==> src/rtl/uart_rx_pkg.sv <==
// Shared definitions for the UART receive path: FSM state encoding and default bit timing.
package uart_rx_pkg;

  localparam int DEFAULT_CLKS_PER_BIT = 434;

  typedef enum logic [2:0] {
    ST_IDLE  = 3'd0,
    ST_START = 3'd1,
    ST_DATA  = 3'd2,
    ST_STOP  = 3'd3,
    ST_BREAK = 3'd4
  } state_t;

endpackage

==> src/rtl/uart_rx_if.sv <==
// CPU-facing polling interface of the UART receiver plus the serial RxD line.
interface uart_rx_if;
  // Handshake: rx_valid is a level that stays high while rx_data holds an unread byte;
  // rx_ack is a single-cycle pulse from the consumer that clears rx_valid, overrun and
  // frame_err in the following cycle unless a new completion sets them in that same cycle.
  logic       rx;
  logic       rx_ack;
  logic [7:0] rx_data;
  logic       rx_valid;
  logic       overrun;
  logic       frame_err;
  logic       busy;

  modport master (
    output rx, rx_ack,
    input  rx_data, rx_valid, overrun, frame_err, busy
  );

  modport slave (
    input  rx, rx_ack,
    output rx_data, rx_valid, overrun, frame_err, busy
  );
endinterface

==> src/rtl/uart_sync2.sv <==
// Two-flop synchronizer for a single asynchronous bit; the reset value is a parameter.
module uart_sync2 #(
  parameter logic RST_VAL = 1'b1
) (
  input  logic clock,
  input  logic rst,
  input  logic d,
  output logic q
);

  logic meta;

  always_ff @(posedge clock) begin
    if (rst) begin
      meta <= RST_VAL;
      q    <= RST_VAL;
    end else begin
      meta <= d;
      q    <= meta;
    end
  end

endmodule

==> src/rtl/uart_rx.sv <==
// 8N1 UART receiver, LSB first, mid-bit sampling, single-byte holding register with sticky flags.
module uart_rx
  import uart_rx_pkg::*;
#(
  parameter int CLKS_PER_BIT = DEFAULT_CLKS_PER_BIT,
  parameter int HALF_BIT     = CLKS_PER_BIT / 2
) (
  input  logic clock,
  input  logic rst,
  uart_rx_if.slave bus,
  output state_t dbg_state
);

  localparam int CNT_W = $clog2(CLKS_PER_BIT);
  localparam logic [CNT_W-1:0] BIT_LAST  = CNT_W'(CLKS_PER_BIT - 1);
  localparam logic [CNT_W-1:0] HALF_LAST = CNT_W'(HALF_BIT - 1);

  logic             rx_s;
  state_t           state, state_n;
  logic [CNT_W-1:0] cnt, cnt_n;
  logic [2:0]       bit_idx, bit_idx_n;
  logic [7:0]       shreg, shreg_n;
  logic [7:0]       rx_data;
  logic             rx_valid, overrun, frame_err;
  logic             done_good, set_fe;

  uart_sync2 #(.RST_VAL(1'b1)) u_sync (
    .clock (clock),
    .rst   (rst),
    .d     (bus.rx),
    .q     (rx_s)
  );

  always_comb begin
    state_n   = state;
    cnt_n     = cnt + CNT_W'(1);
    bit_idx_n = bit_idx;
    shreg_n   = shreg;
    done_good = 1'b0;
    set_fe    = 1'b0;
    case (state)
      ST_IDLE: begin
        cnt_n = '0;
        if (!rx_s) state_n = ST_START;
      end
      ST_START: begin
        // A start bit that is high again at its midpoint was a glitch.
        if (cnt == HALF_LAST) begin
          cnt_n     = '0;
          bit_idx_n = '0;
          state_n   = rx_s ? ST_IDLE : ST_DATA;
        end
      end
      ST_DATA: begin
        if (cnt == BIT_LAST) begin
          cnt_n   = '0;
          shreg_n = {rx_s, shreg[7:1]};
          if (bit_idx == 3'd7) state_n = ST_STOP;
          else                 bit_idx_n = bit_idx + 3'd1;
        end
      end
      ST_STOP: begin
        if (cnt == BIT_LAST) begin
          cnt_n = '0;
          if (rx_s) begin
            done_good = 1'b1;
            state_n   = ST_IDLE;
          end else begin
            set_fe  = 1'b1;
            state_n = ST_BREAK;
          end
        end
      end
      ST_BREAK: begin
        // A line held low must go high before another start bit is accepted.
        cnt_n = '0;
        if (rx_s) state_n = ST_IDLE;
      end
      default: begin
        cnt_n   = '0;
        state_n = ST_IDLE;
      end
    endcase
  end

  always_ff @(posedge clock) begin
    if (rst) begin
      state     <= ST_IDLE;
      cnt       <= '0;
      bit_idx   <= '0;
      shreg     <= '0;
      rx_data   <= '0;
      rx_valid  <= 1'b0;
      overrun   <= 1'b0;
      frame_err <= 1'b0;
    end else begin
      state   <= state_n;
      cnt     <= cnt_n;
      bit_idx <= bit_idx_n;
      shreg   <= shreg_n;
      if (done_good) rx_data <= shreg;
      // Setting a flag takes priority over the acknowledge clearing it.
      rx_valid  <= done_good | (rx_valid & ~bus.rx_ack);
      overrun   <= (done_good & rx_valid & ~bus.rx_ack) | (overrun & ~bus.rx_ack);
      frame_err <= set_fe | (frame_err & ~bus.rx_ack);
    end
  end

  assign bus.rx_data   = rx_data;
  assign bus.rx_valid  = rx_valid;
  assign bus.overrun   = overrun;
  assign bus.frame_err = frame_err;
  assign bus.busy      = (state != ST_IDLE);
  assign dbg_state     = state;

endmodule
==> src/flat_wrapper.sv <==
// flat-port wrapper written by rule: the top's interface ports become plain ports
module uart_rx_flat import uart_rx_pkg::*;
#(
  parameter int CLKS_PER_BIT = DEFAULT_CLKS_PER_BIT,
  parameter int HALF_BIT     = CLKS_PER_BIT / 2
)
  (clock, rst, dbg_state, bus_rx, bus_rx_ack, bus_rx_data, bus_rx_valid, bus_overrun, bus_frame_err, bus_busy);
  uart_rx_if bus_i ();
  input  logic clock;
  input  logic rst;
  output state_t dbg_state;
  input wire logic [$bits(bus_i.rx)-1:0] bus_rx;
  input wire logic [$bits(bus_i.rx_ack)-1:0] bus_rx_ack;
  output wire logic [$bits(bus_i.rx_data)-1:0] bus_rx_data;
  output wire logic [$bits(bus_i.rx_valid)-1:0] bus_rx_valid;
  output wire logic [$bits(bus_i.overrun)-1:0] bus_overrun;
  output wire logic [$bits(bus_i.frame_err)-1:0] bus_frame_err;
  output wire logic [$bits(bus_i.busy)-1:0] bus_busy;
  assign bus_i.rx = bus_rx;
  assign bus_i.rx_ack = bus_rx_ack;
  assign bus_rx_data = bus_i.rx_data;
  assign bus_rx_valid = bus_i.rx_valid;
  assign bus_overrun = bus_i.overrun;
  assign bus_frame_err = bus_i.frame_err;
  assign bus_busy = bus_i.busy;
  uart_rx #(.CLKS_PER_BIT(CLKS_PER_BIT), .HALF_BIT(HALF_BIT)) u_core (.clock(clock), .rst(rst), .bus(bus_i), .dbg_state(dbg_state));
endmodule
==> config.mk <==
export PLATFORM = ihp-sg13g2
export DESIGN_NAME = uart_rx_flat
export DESIGN_NICKNAME = d
export VERILOG_FILES = /design/src/rtl/uart_rx_pkg.sv /design/src/rtl/uart_rx_if.sv /design/src/rtl/uart_sync2.sv /design/src/rtl/uart_rx.sv /design/src/flat_wrapper.sv
export SDC_FILE = /design/constraint.sdc
export NUM_CORES = 1
export LEC_CHECK = 0
export CAP_MARGIN = 15
export CORE_MARGIN = 24
export CORE_UTILIZATION = 55
export DETAILED_ROUTE_END_ITERATION = 7
export DONT_BUFFER_PORTS = 1
export PLACE_DENSITY = 0.84
export REMOVE_ABC_BUFFERS = 1
export SKIP_LAST_GASP = 1
export SYNTH_ARGS = -nofsm -noshare
export SYNTH_HDL_FRONTEND = slang
export SYNTH_SLANG_ARGS = --single-unit
==> constraint.sdc <==
create_clock -name clock -period 1.72 [get_ports clock]
set_input_delay 0.344 -clock clock [delete_from_list [all_inputs] [get_ports clock]]
set_output_delay 0.344 -clock clock [all_outputs]
set_load 0.1 [all_outputs]
* Yosys cells after proc, flatten, opt, wreduce, memory -nomap -nowiden
Index checks and enable logic that the tools add are counted.
Operators by class: bitwise gates (word level) 9, eq/ne operators 14, muxes and demuxes 22, add/sub/neg operators 2, order comparisons 0, $mul 0, div/mod/pow operators 0, shifts and indexed selects 0, reduce and logical (&&, ||, !) cells 7
Operators by type and width (number):
- 3-bit 2-to-1 mux | 10
- 9-bit 2-to-1 mux | 2
- 9-bit case mux with 2 select lines | 1
- 3-bit case mux with 5 select lines | 1
- 9-bit by 1-bit adder with 9-bit output, second input constant | 1
- 9-bit by 8-bit equality test with 1-bit output, second input constant | 1
- 9-bit equality test, second input constant | 1
- 2-bit by 1-bit inequality test with 1-bit output, second input constant | 4
- 3-bit by 2-bit equality test with 1-bit output, second input constant | 2
- 3-bit equality test, second input constant | 2
- 1-bit 2-to-1 mux | 6
- 2-bit inequality test, second input constant | 3
- 3-bit case mux with 2 select lines | 1
- 6-bit AND reduction | 1
- 1-bit bitwise AND | 5
- 4-bit AND reduction | 1
- 3-bit by 1-bit adder with 3-bit output, second input constant | 1
- 3-bit by 1-bit equality test with 1-bit output, second input constant | 1
- 3-bit logical NOT | 1
- 1-bit OR | 3
- 3-bit nonzero test | 1
- 2-bit 2-to-1 mux | 1
- 2-bit AND reduction | 1
- 2-bit nonzero test | 1
- 2 further kinds | 2
Word-level totals: ROM bits 0, memories 0, output and inout bits 15, bits of input ports 4, bits in writable memories 0, register bits after elaboration 36, logic and storage cells 64, latch bits 0

* Depth between registers and ports, before layout
Gate-level depths: netlist of run 1.
word-level depth 6, gate-level depth with buffers 7, gate-level depth less buffers 5

* Cells and area by module
From an unflattened synthesis of run 1, not the netlist that was laid out.
Unflattened totals: cells, all modules 176, area total of the unflattened synthesis 3258.6 µm²
By module, submodules not included:
- uart_rx | sequential area each 1665.6 µm², cells each 171, instances 1, area each 3135.2 µm²
- uart_sync2 | sequential area each 98.0 µm², cells each 5, instances 1, area each 123.4 µm²

* Worst setup path after synthesis of run 1
OpenSTA, ideal clock, no wires.
kind reg-to-output, start point register u_core.state[0], in the netlist u_core.dbg_state[0], end point output bus_busy, stages on the path, launching flop included 4, slack 0.224 ns, arrival 1.152 ns, required time 1.376 ns, path buffers 1, cells stage by stage dfrbpq_1 > buf_4 > nor2_1 > nand2_1
Between the ends: word-level cells in the longest chain between the ends 1
Ends and longest elaborated chain:
- start, declared | RTL line uart_rx.sv:19 | state_t state, state_n;
- start signal, assigned | RTL line uart_rx.sv:97 | state <= state_n;
- 3-bit nonzero test | RTL line uart_rx.sv:113 | assign bus.busy = (state != ST_IDLE);
- end, declared | RTL line flat_wrapper.sv:18 | output wire logic [$bits(bus_i.busy)-1:0] bus_busy;
No other way between the ends.

* Worst setup path after layout of run 1
start point register u_core.state[1], in the netlist u_core.dbg_state[1], end point output bus_busy
The elaborated chain is that of the path after synthesis.

==> results.tsv, run 1 <==
stage	metric	value	unit
die	io_pins	19	
power_and_ir_drop	ir_drop	2510	uV
yosys	synth_top_flop_cell	dfrbpq_1	
clock_tree	postCtsSetupBuffers	0	
global_route	grt_antenna_before_repair	0	
worst_setup_path	endpoint_kind	output pin	
worst_setup_path	crit_type	flip-flop to output pin	
worst_setup_path	crit_path_start_kind	flip-flop	
sta	slew_violations	0	
sta	drv_fanout	0	
final_layout	fillers	261	
clock_tree	clk-insertion-delay-late	220	ps
final_layout	multi_input_area	0.00135	mm^2
yosys	postSynthAreaPerCell	18.6	um^2
placement	place.port_buffers	0	
die	dieHeight	125	um
die	num_rows	19	
placement	post_dp_cell_area	0.00348	mm^2
route	viasPerCell	5.63	
route	post-route-drc-count	0	
die	tap_cells	0	
clock_tree	cts_tree	built	
sta	min_period	1440	ps
yosys	netlist_instances	174	
worst_setup_path	worst-path-max-fanout	7	
yosys	syn-cell-area	0.00323	mm^2
sta	max-slew-margin-rel	81.6	%
sta	fin_setup_tns	0	ps
yosys	yosysWarnings	1	
sta	worstMarginPinSlew	461	ps
global_route	grt_max_degree	15	
power_and_ir_drop	p_leak	133	nW
die	initial_core_util	59.0	%
yosys	synth_cell_types	31	
clock_tree	ctsResizeCount	0	
sta	hold_viol_final	0	
sta	setup_viol	0	
die	core	0.00548	mm^2
sta	fmax	694	MHz
route	drt_iter0_drc	71	
worst_hold_path	hold_path_depth	1	
route	drtAntennaViolNets	0	
clock_tree	cts-root-buf	buf_4	
final_layout	stdcell_area	0.00363	mm^2
worst_setup_path	crit_arrival	1100	ps
route	detailroute.via_count	1272	
sta	fin_skew	1.99	ps
global_route	gr-total-overflow	0	
global_route	grtUsageTotal	4.72	%
sta	final.period_utilization	83.8	%
clock_tree	clock_sinks	36	
placement	hpwl	3.83	mm
final_layout	final_layout_size_suffix_gt1_share	8.41	%
placement	gp_congestion	0.489	
final_layout	final_nets	228	
clock_tree	cts_made_buffers	9	
clock_tree	path_clk_slew	40	ps
route	routedWlPerCell	21.4	um
power_and_ir_drop	pwr_density_cell	424	mW/mm^2
die	fp.dieArea	0.0155	mm^2
worst_hold_path	hold_path.class	input port to flip-flop	
worst_setup_path	critPathRequiredTime	1380	ps
yosys	synth_seq_cells	36	
final_layout	area_growth	12.4	%
final_layout	layoutNonFillerInstCount	226	
clock_tree	h-tree-depth	3	
flow_run	maxCapViolations	0	
route	routed_wirelength	4.83	mm
placement	placed_cells	213	
yosys	seq_area_frac_synth	54.6	%
global_route	grt_pass1_vias	1278	
final_layout	seqCellArea	0.00176	mm^2
final_layout	antennaDiodeCount	0	
route	firstDrtPassIters	4	
status	status	completed	
global_route	grt_pass1_wl	8.11	mm
clock_tree	cts_hold_buf	0	
clock_tree	clockBufferDepth	2	
worst_setup_path	r2r_cells	6	
die	die_w	125	um
sta	rsz0062_at_grt	false	
## registers in the layout, summed over array words and instances (netlist names)
register              count
u_core.u_sync.q           1
u_core.bus.frame_err      1
u_core.cnt                9
u_core.dbg_state          3
u_core.shreg              8
u_core.bus.rx_valid       1
u_core.bit_idx            3
u_core.u_sync.meta        1
u_core.bus.rx_data        8
u_core.bus.overrun        1
## cell usage in the layout (no fill, tap or decap), drive strengths merged
master	Yosys	routed
tiehi	1	36
dfrbpq	36	36
a21oi	11	11
inv	7	11
or2	4	4
nor4	4	4
xnor2	5	5
a22oi	4	4
xor2	3	3
buf	4	18
nor2	12	12
and2	21	21
nand3	4	4
nand2	13	13
nand4	3	3
nor2b	6	6
nand3b	1	1
o21ai	2	2
nand2b	7	7
mux2	16	16
a21o	2	2
nor3	6	6
and3	1	1
## cells in the mapped netlist (2+ instances only)
cell	n	share of area (%)
nand4_1	3	1.0
dfrbpq_1	36	55
buf_4	2	0.90
nand2b_1	7	2.0
nor4_1	2	0.67
nor4_2	2	1.3
a21o_1	2	0.79
xor2_1	3	1.3
mux2_1	14	7.9
a22oi_1	4	1.3
o21ai_1	2	0.56
nand2_1	12	2.7
nand3_1	4	1.1
or2_1	4	1.1
nor2_1	11	2.5
and2_1	21	5.9
xnor2_1	5	2.2
inv_1	7	1.2
nor2b_1	5	1.4
mux2_2	2	1.2
nor3_1	6	1.7
a21oi_1	11	3.1
## logic make-up (layout without fill, tap and decap cells)
kind of cell,count (synthesis),after routing,synth area share (%)
compound gates,19,19,5.78
xor+xnor,8,8,3.59
buf+inv,12,29,3.48
flops,36,36,54.6
mux,16,16,9.10
other cells,1,36,0.225
simple gates,82,82,23.2
## worst max-delay path, stage by stage (launching register included)
cell and delay [ps]:
dfrbpq_1 190, buf_2 220, nor2_1 170, nand2_1 90
buf_2 200
## routing by layer
layer / wire length [um] / vias to the layer above / track usage [%]
Metal1: - / 677 / -
Metal4: 86 / 0 / 0
Metal5: 0 / - / 0
Metal3: 1890 / 28 / 6.70
Metal2: 2850 / 567 / 12.9
## stage by stage
step	worst slack [ps]	utilization [%]	total power [W]	hold slack, ps
finish	279	66.3	0.00154	172
global route	157	66.3	0.00160	153
CTS	262	66.3	0.00155	171
detailed placement	372	63.5	0.00117	275
global placement	429	63.5	0.00117	269
floorplan	-19.7	-	0.00117	266
## path summary, 6_finish.rpt
kind	from	endpoint	slack [ps]
max	u_core.dbg_state[1]	bus_busy	280
max reg2reg	u_core.cnt[0]	u_core.shreg[2]	350
min	rst	u_core.bus.rx_valid	170
min reg2reg	u_core.u_sync.meta	u_core.u_sync.q	290
## final cells by class
type | instances | area share (%)
Timing Repair Buffer | 9 | 1.90
Clock inverter | 4 | 0.599
Multi-Input combinational cell | 125 | 37.1
Clock buffer | 9 | 3.60
Sequential cell | 36 | 48.6
Inverter | 7 | 1.05
Tie cell | 36 | 7.19
## power breakdown
part           total [W]  internal (W)  switching, W
clock network   0.000380      0.000198      0.000182
registers        0.00113       0.00113    0.00000194
logic          0.0000303    0.00000730     0.0000229
No activity file was read; power rests on OpenSTA's default activity.
==> run 2, diff against run 1 <==
ABC_AREA = 1   (was unset)
clock period = 1.35 ns   (was 1.72 ns; I/O delays follow)
==> run 2 against run 1 <==
Count of clock-buffer cells in the layout unchanged. Synthesized cell count increased by 23%. Hold slack got worse by 77 ps. Utilization increased by 2.0 points. Critical endpoint is now u_core.bus.overrun.
==> results.tsv, run 2 <==
stage	metric	value	unit
die	dieHeight	126	um
status	status	completed	
global_route	grt_pass1_vias	1513	
die	io_pins	19	
die	tap_cells	0	
final_layout	area_growth	14.4	%
worst_setup_path	reg2reg_to	u_core.bus.overrun	
yosys	synth_top_area_share	53.3	%
clock_tree	postCtsSetupBuffers	0	
worst_setup_path	r2r_cells	8	
worst_hold_path	min-delay-start	rst	
global_route	grt_max_degree	9	
route	detailroute.via_count	1476	
die	die_w	126	um
yosys	seq_area_frac_synth	53.3	%
power_and_ir_drop	ir_drop	12100	uV
final_layout	utilization	68.3	%
worst_hold_path	hold_path.class	input port to flip-flop	
yosys	synth_largest_area_cell	dfrbpq_1	
die	num_rows	19	
yosys	synthTopCellsByArea	dfrbpq_1, nand2_1, a21oi_1	
placement	hpwl	4.14	mm
sta	setup_viol	0	
clock_tree	cts_tree	built	
yosys	synthMostInstantiatedCell	dfrbpq_1	
yosys	synth_top_flop_cell	dfrbpq_1	
clock_tree	ctsResizeCount	0	
global_route	grt_antenna_before_repair	0	
sta	slew_violations	0	
final_layout	final_nets	278	
sta	fin_skew	4.63	ps
yosys	syn-cell-area	0.00331	mm^2
yosys	synth_seq_cells	36	
worst_setup_path	worst-path-max-fanout	8	
power_and_ir_drop	pwr_density_cell	724	mW/mm^2
final_layout	reg_top3	u_core.cnt: 9 flops, u_core.bus.rx_data: 8 flops, u_core.shreg: 8 flops	
clock_tree	clk-insertion-delay-late	220	ps
sta	worstMarginPinSlew	453	ps
clock_tree	h-tree-depth	3	
sta	min_period	1200	ps
route	post-route-drc-count	0	
sta	final.period_utilization	89.1	%
yosys	netlist_instances	214	
route	firstDrtPassIters	4	
final_layout	multi_input_area	0.00128	mm^2
worst_hold_path	worstHoldEndpoint	u_core.bit_idx[1]	
final_layout	antennaDiodeCount	0	
global_route	grt_pass1_wl	8.91	mm
sta	hold_viol_final	0	
sta	fmax	832	MHz
power_and_ir_drop	p_leak	121	nW
route	drtAntennaViolNets	0	
worst_setup_path	crit_type	flip-flop to flip-flop	
final_layout	fillers	297	
final_layout	mostFrequentLayoutCells	dfrbpq_1, tiehi, nand2_1	
final_layout	largest_reg_flops	9	
sta	rsz0062_at_grt	false	
final_layout	final_layout_size_suffix_gt1_share	14.5	%
worst_setup_path	endpoint_kind	flip-flop	
clock_tree	cts_hold_buf	0	
yosys	postSynthAreaPerCell	15.5	um^2
clock_tree	clockBufferDepth	2	
worst_setup_path	rr_startpoint	u_core.dbg_state[1]	
route	routed_wirelength	5.18	mm
die	fp.dieArea	0.0158	mm^2
worst_setup_path	crit_arrival	1290	ps
clock_tree	clock_sinks	36	
global_route	gr-total-overflow	0	
placement	gp_congestion	0.467	
worst_setup_path	crit_path_start_kind	flip-flop	
route	routedWlPerCell	18.8	um
global_route	grtUsageTotal	5.11	%
clock_tree	cts-root-buf	buf_4	
die	core	0.00555	mm^2
yosys	synth_cell_types	28	
flow_run	maxCapViolations	0	
route	viasPerCell	5.35	
worst_hold_path	hold_path_depth	1	
worst_setup_path	critPathRequiredTime	1440	ps
clock_tree	path_clk_slew	40	ps
sta	drv_fanout	0	
placement	place.port_buffers	0	
final_layout	regMostFlops	u_core.cnt	
sta	max-slew-margin-rel	81.9	%
yosys	synth_common_cells	dfrbpq_1, nand2_1, inv_1	
die	initial_core_util	59.7	%
route	drt_iter0_drc	84	
sta	fin_setup_tns	0	ps
clock_tree	cts_made_buffers	9	
worst_setup_path	reg2reg_slack	150	ps
yosys	yosysWarnings	1	
final_layout	seqCellArea	0.00176	mm^2
[run 2: report_power, final]
group	switching (W)	internal, W
logic	0.000514	0.000202
registers	0.0000312	0.00150
clock network	0.000239	0.000253
total	0.000784	0.00196
[run 2: per-layer routing]
metal | global-route usage (%) | vias up | routed length, um | part of all wire (%)
Metal5 | 0 | - | 2 | 0.039
Metal4 | 0 | 2 | 209 | 4.0
Metal2 | 13.4 | 640 | 2690 | 52
Metal3 | 7.74 | 37 | 2290 | 44
Metal1 | - | 797 | - | -
[run 2: area by class of cell]
cell class / count / share of cell area [%]
clock buffer: 9 / 3.45
clock inverter: 4 / 0.575
inverter: 30 / 4.65
multi-input combinational: 143 / 33.8
sequential: 36 / 46.6
tie: 36 / 6.90
timing repair buffer: 18 / 4.12
[run 2: how the worst max path moves through the flow]
stage                                    from                  to  slack (ps)  depth (start not counted)
after floorplan           u_core.dbg_state[1]  u_core.bus.overrun         -50                          7
after global placement          u_core.cnt[8]  u_core.bus.overrun         220                          7
after detailed placement        u_core.cnt[8]  u_core.bus.overrun         170                          7
after CTS                       u_core.cnt[8]  u_core.bus.overrun         150                          7
after global routing      u_core.dbg_state[1]  u_core.bus.overrun          10                          8
final                     u_core.dbg_state[1]  u_core.bus.overrun         150                          8
[run 2: kinds of logic (layout without fill, tap and decap cells)]
logic type	after synthesis	count (layout)	synth area share (%)
simple gates	98	98	25.5
flops	36	36	53.3
other cells	1	36	0.219
xor+xnor	3	3	1.32
buf+inv	34	61	7.89
compound gates	42	42	11.8
[run 2: through the flow]
stage	hold slack (ps)	std cells	setup slack (ps)	cell area, um^2	power [W]
finish	95.6	276	147	3790	0.00274
global route	70.2	276	11.7	3790	0.00288
CTS	88.1	276	149	3790	0.00276
detailed placement	266	263	169	3640	0.00227
global placement	262	263	224	3640	0.00225
floorplan	253	245	-49.9	3480	0.00212
[run 2: worst max-delay path: stages (launching register included)]
cell and delay (ps):
dfrbpq_1 210, inv_2 60, nor2_2 80, nand2_1 80, nor2_1 100, nor2b_2 200, buf_2 170, a21oi_1 80
nor3_1 80
==> run 3, diff against run 2 <==
ABC_AREA = unset   (was 1)
PLACE_DENSITY = unset   (was 0.84)
PLACE_DENSITY_LB_ADDON = 0.15   (was unset)
==> run 3 against run 2 <==
Combinational power down 94%. Sequential power down 6%. Non-clock buffer count up 5. Routed wire length down 6.1%. Critical path type unchanged.
==> results.tsv, run 3 (synthesis gave the netlist of run 1 again) <==
stage	metric	value	unit
power_and_ir_drop	ir_drop	4010	uV
sta	fin_skew	5.79	ps
clock_tree	cts_made_buffers	9	
global_route	grt_pass1_vias	1315	
route	wl_metal3	1.93	mm
clock_tree	clock_sinks	36	
placement	hpwl	3.73	mm
die	initial_core_util	59.0	%
sta	hold_viol_final	0	
worst_setup_path	crit_arrival	1370	ps
die	io_pins	19	
clock_tree	cts-root-buf	buf_4	
final_layout	reg_top3	u_core.cnt: 9 flops, u_core.bus.rx_data: 8 flops, u_core.shreg: 8 flops	
global_route	grt_max_degree	15	
final_layout	mostFrequentLayoutCells	dfrbpq_1, tiehi, and2_1	
final_layout	area_growth	16.6	%
route	wl_metal2	2.91	mm
die	tap_cells	0	
route	detailroute.via_count	1285	
power_and_ir_drop	p_leak	123	nW
sta	fin_setup_tns	0	ps
sta	slew_violations	0	
flow_run	maxCapViolations	0	
route	wl_metal4	34	um
worst_setup_path	rr_startpoint	u_core.cnt[0]	
sta	setup_viol	0	
worst_setup_path	r2r_cells	6	
final_layout	stdcell_area	0.00377	mm^2
sta	drv_fanout	0	
route	viasPerCell	5.35	
sta	hold_ws	100	ps
route	routedWlPerCell	20.3	um
worst_hold_path	hold_path_depth	1	
global_route	grt_antenna_before_repair	0	
die	dieHeight	125	um
final_layout	final_layout_size_suffix_gt1_share	12.9	%
worst_setup_path	reg2reg_to	u_core.dbg_state[0]	
clock_tree	clockBufferDepth	2	
sta	worstMarginPinSlew	437	ps
die	num_rows	19	
final_layout	final_nets	242	
final_layout	antennaDiodeCount	0	
power_and_ir_drop	pwr_density_cell	527	mW/mm^2
global_route	grtUsageTotal	4.67	%
clock_tree	h-tree-depth	3	
die	fp.dieArea	0.0155	mm^2
die	die_w	125	um
clock_tree	clk-insertion-delay-late	220	ps
global_route	gr-total-overflow	0	
worst_setup_path	worst-path-max-fanout	7	
clock_tree	cts_tree	built	
final_layout	regMostFlops	u_core.cnt	
worst_setup_path	crit_type	flip-flop to flip-flop	
worst_setup_path	crit_path_start_kind	flip-flop	
worst_hold_path	worstHoldEndpoint	u_core.bus.frame_err	
sta	max-slew-margin-rel	82.6	%
route	post-route-drc-count	0	
worst_hold_path	min-delay-start	rst	
sta	fmax	795	MHz
sta	min_period	1260	ps
global_route	grt_pass1_wl	8.09	mm
worst_hold_path	hold_path.class	input port to flip-flop	
route	firstDrtPassIters	4	
worst_setup_path	critPathRequiredTime	1460	ps
placement	post_dp_cell_area	0.00359	mm^2
worst_setup_path	endpoint_kind	flip-flop	
worst_setup_path	reg2reg_slack	90	ps
clock_tree	path_clk_slew	40	ps
die	core	0.00548	mm^2
final_layout	utilization	68.7	%
route	drt_iter0_drc	56	
route	drtAntennaViolNets	0	
sta	final.period_utilization	93.2	%
final_layout	largest_reg_flops	9	
route	routed_wirelength	4.87	mm
status	status	completed	
placement	gp_congestion	0.478	
placement	place.port_buffers	0	
-- run 3: power by group --
part / internal, W / switching [W]
Sequential: 0.00144 / 0.00000230
Combinational: 0.0000102 / 0.0000296
Clock: 0.000253 / 0.000250
-- run 3: critical path, cell delays in order, from the launching register on --
cell and delay [ps]:
dfrbpq_1 250, nand2_1 90, nor4_2 200, buf_1 120, nand2_1 80, a22oi_1 210, mux2_1 210
-- run 3: repair_timing --
action,in CTS,in global routing
setup buffers,0,3
resized for setup,0,2
hold buffers,0,0
setup endpoints to repair,0,9
-- run 3: stage by stage --
stage               worst slack (ps)  instances  power (W)
floorplan                       -390        204    0.00149
finish                          92.3        240    0.00198
CTS                             49.0        237    0.00200
global placement                 150        224    0.00150
global route                   -4.60        240    0.00206
detailed placement               111        224    0.00150
-- run 3: final cells by class --
class / count / area (um^2)
Sequential cell: 36 / 1760
Clock buffer: 9 / 131
Clock inverter: 4 / 21.8
Fill cell: 266 / 1710
Multi-Input combinational cell: 125 / 1350
Tie cell: 36 / 261
Timing Repair Buffer: 23 / 203
Inverter: 7 / 38.1
-- run 3: worst max-delay path by stage --
| stage | start | endpoint | slack, ps | depth (start not counted) |
|---|---|---|---|---|
| floorplan | u_core.dbg_state[1] | u_core.bus.rx_data[0] | -390 | 5 |
| global placement | u_core.cnt[0] | u_core.bus.rx_data[0] | 150 | 6 |
| detailed placement | u_core.cnt[0] | u_core.bus.rx_data[4] | 110 | 6 |
| CTS | u_core.dbg_state[1] | bus_busy | 50 | 4 |
| global route | u_core.cnt[0] | u_core.dbg_state[0] | -5 | 6 |
| finish | u_core.cnt[0] | u_core.dbg_state[0] | 90 | 6 |
-- run 3: layer usage --
layer,track usage [%],share of wire [%],vias to the layer above
Metal1,-,-,709
Metal2,12.9,60,570
Metal3,6.52,40,6
Metal4,0,0.70,0
Metal5,0,0,-
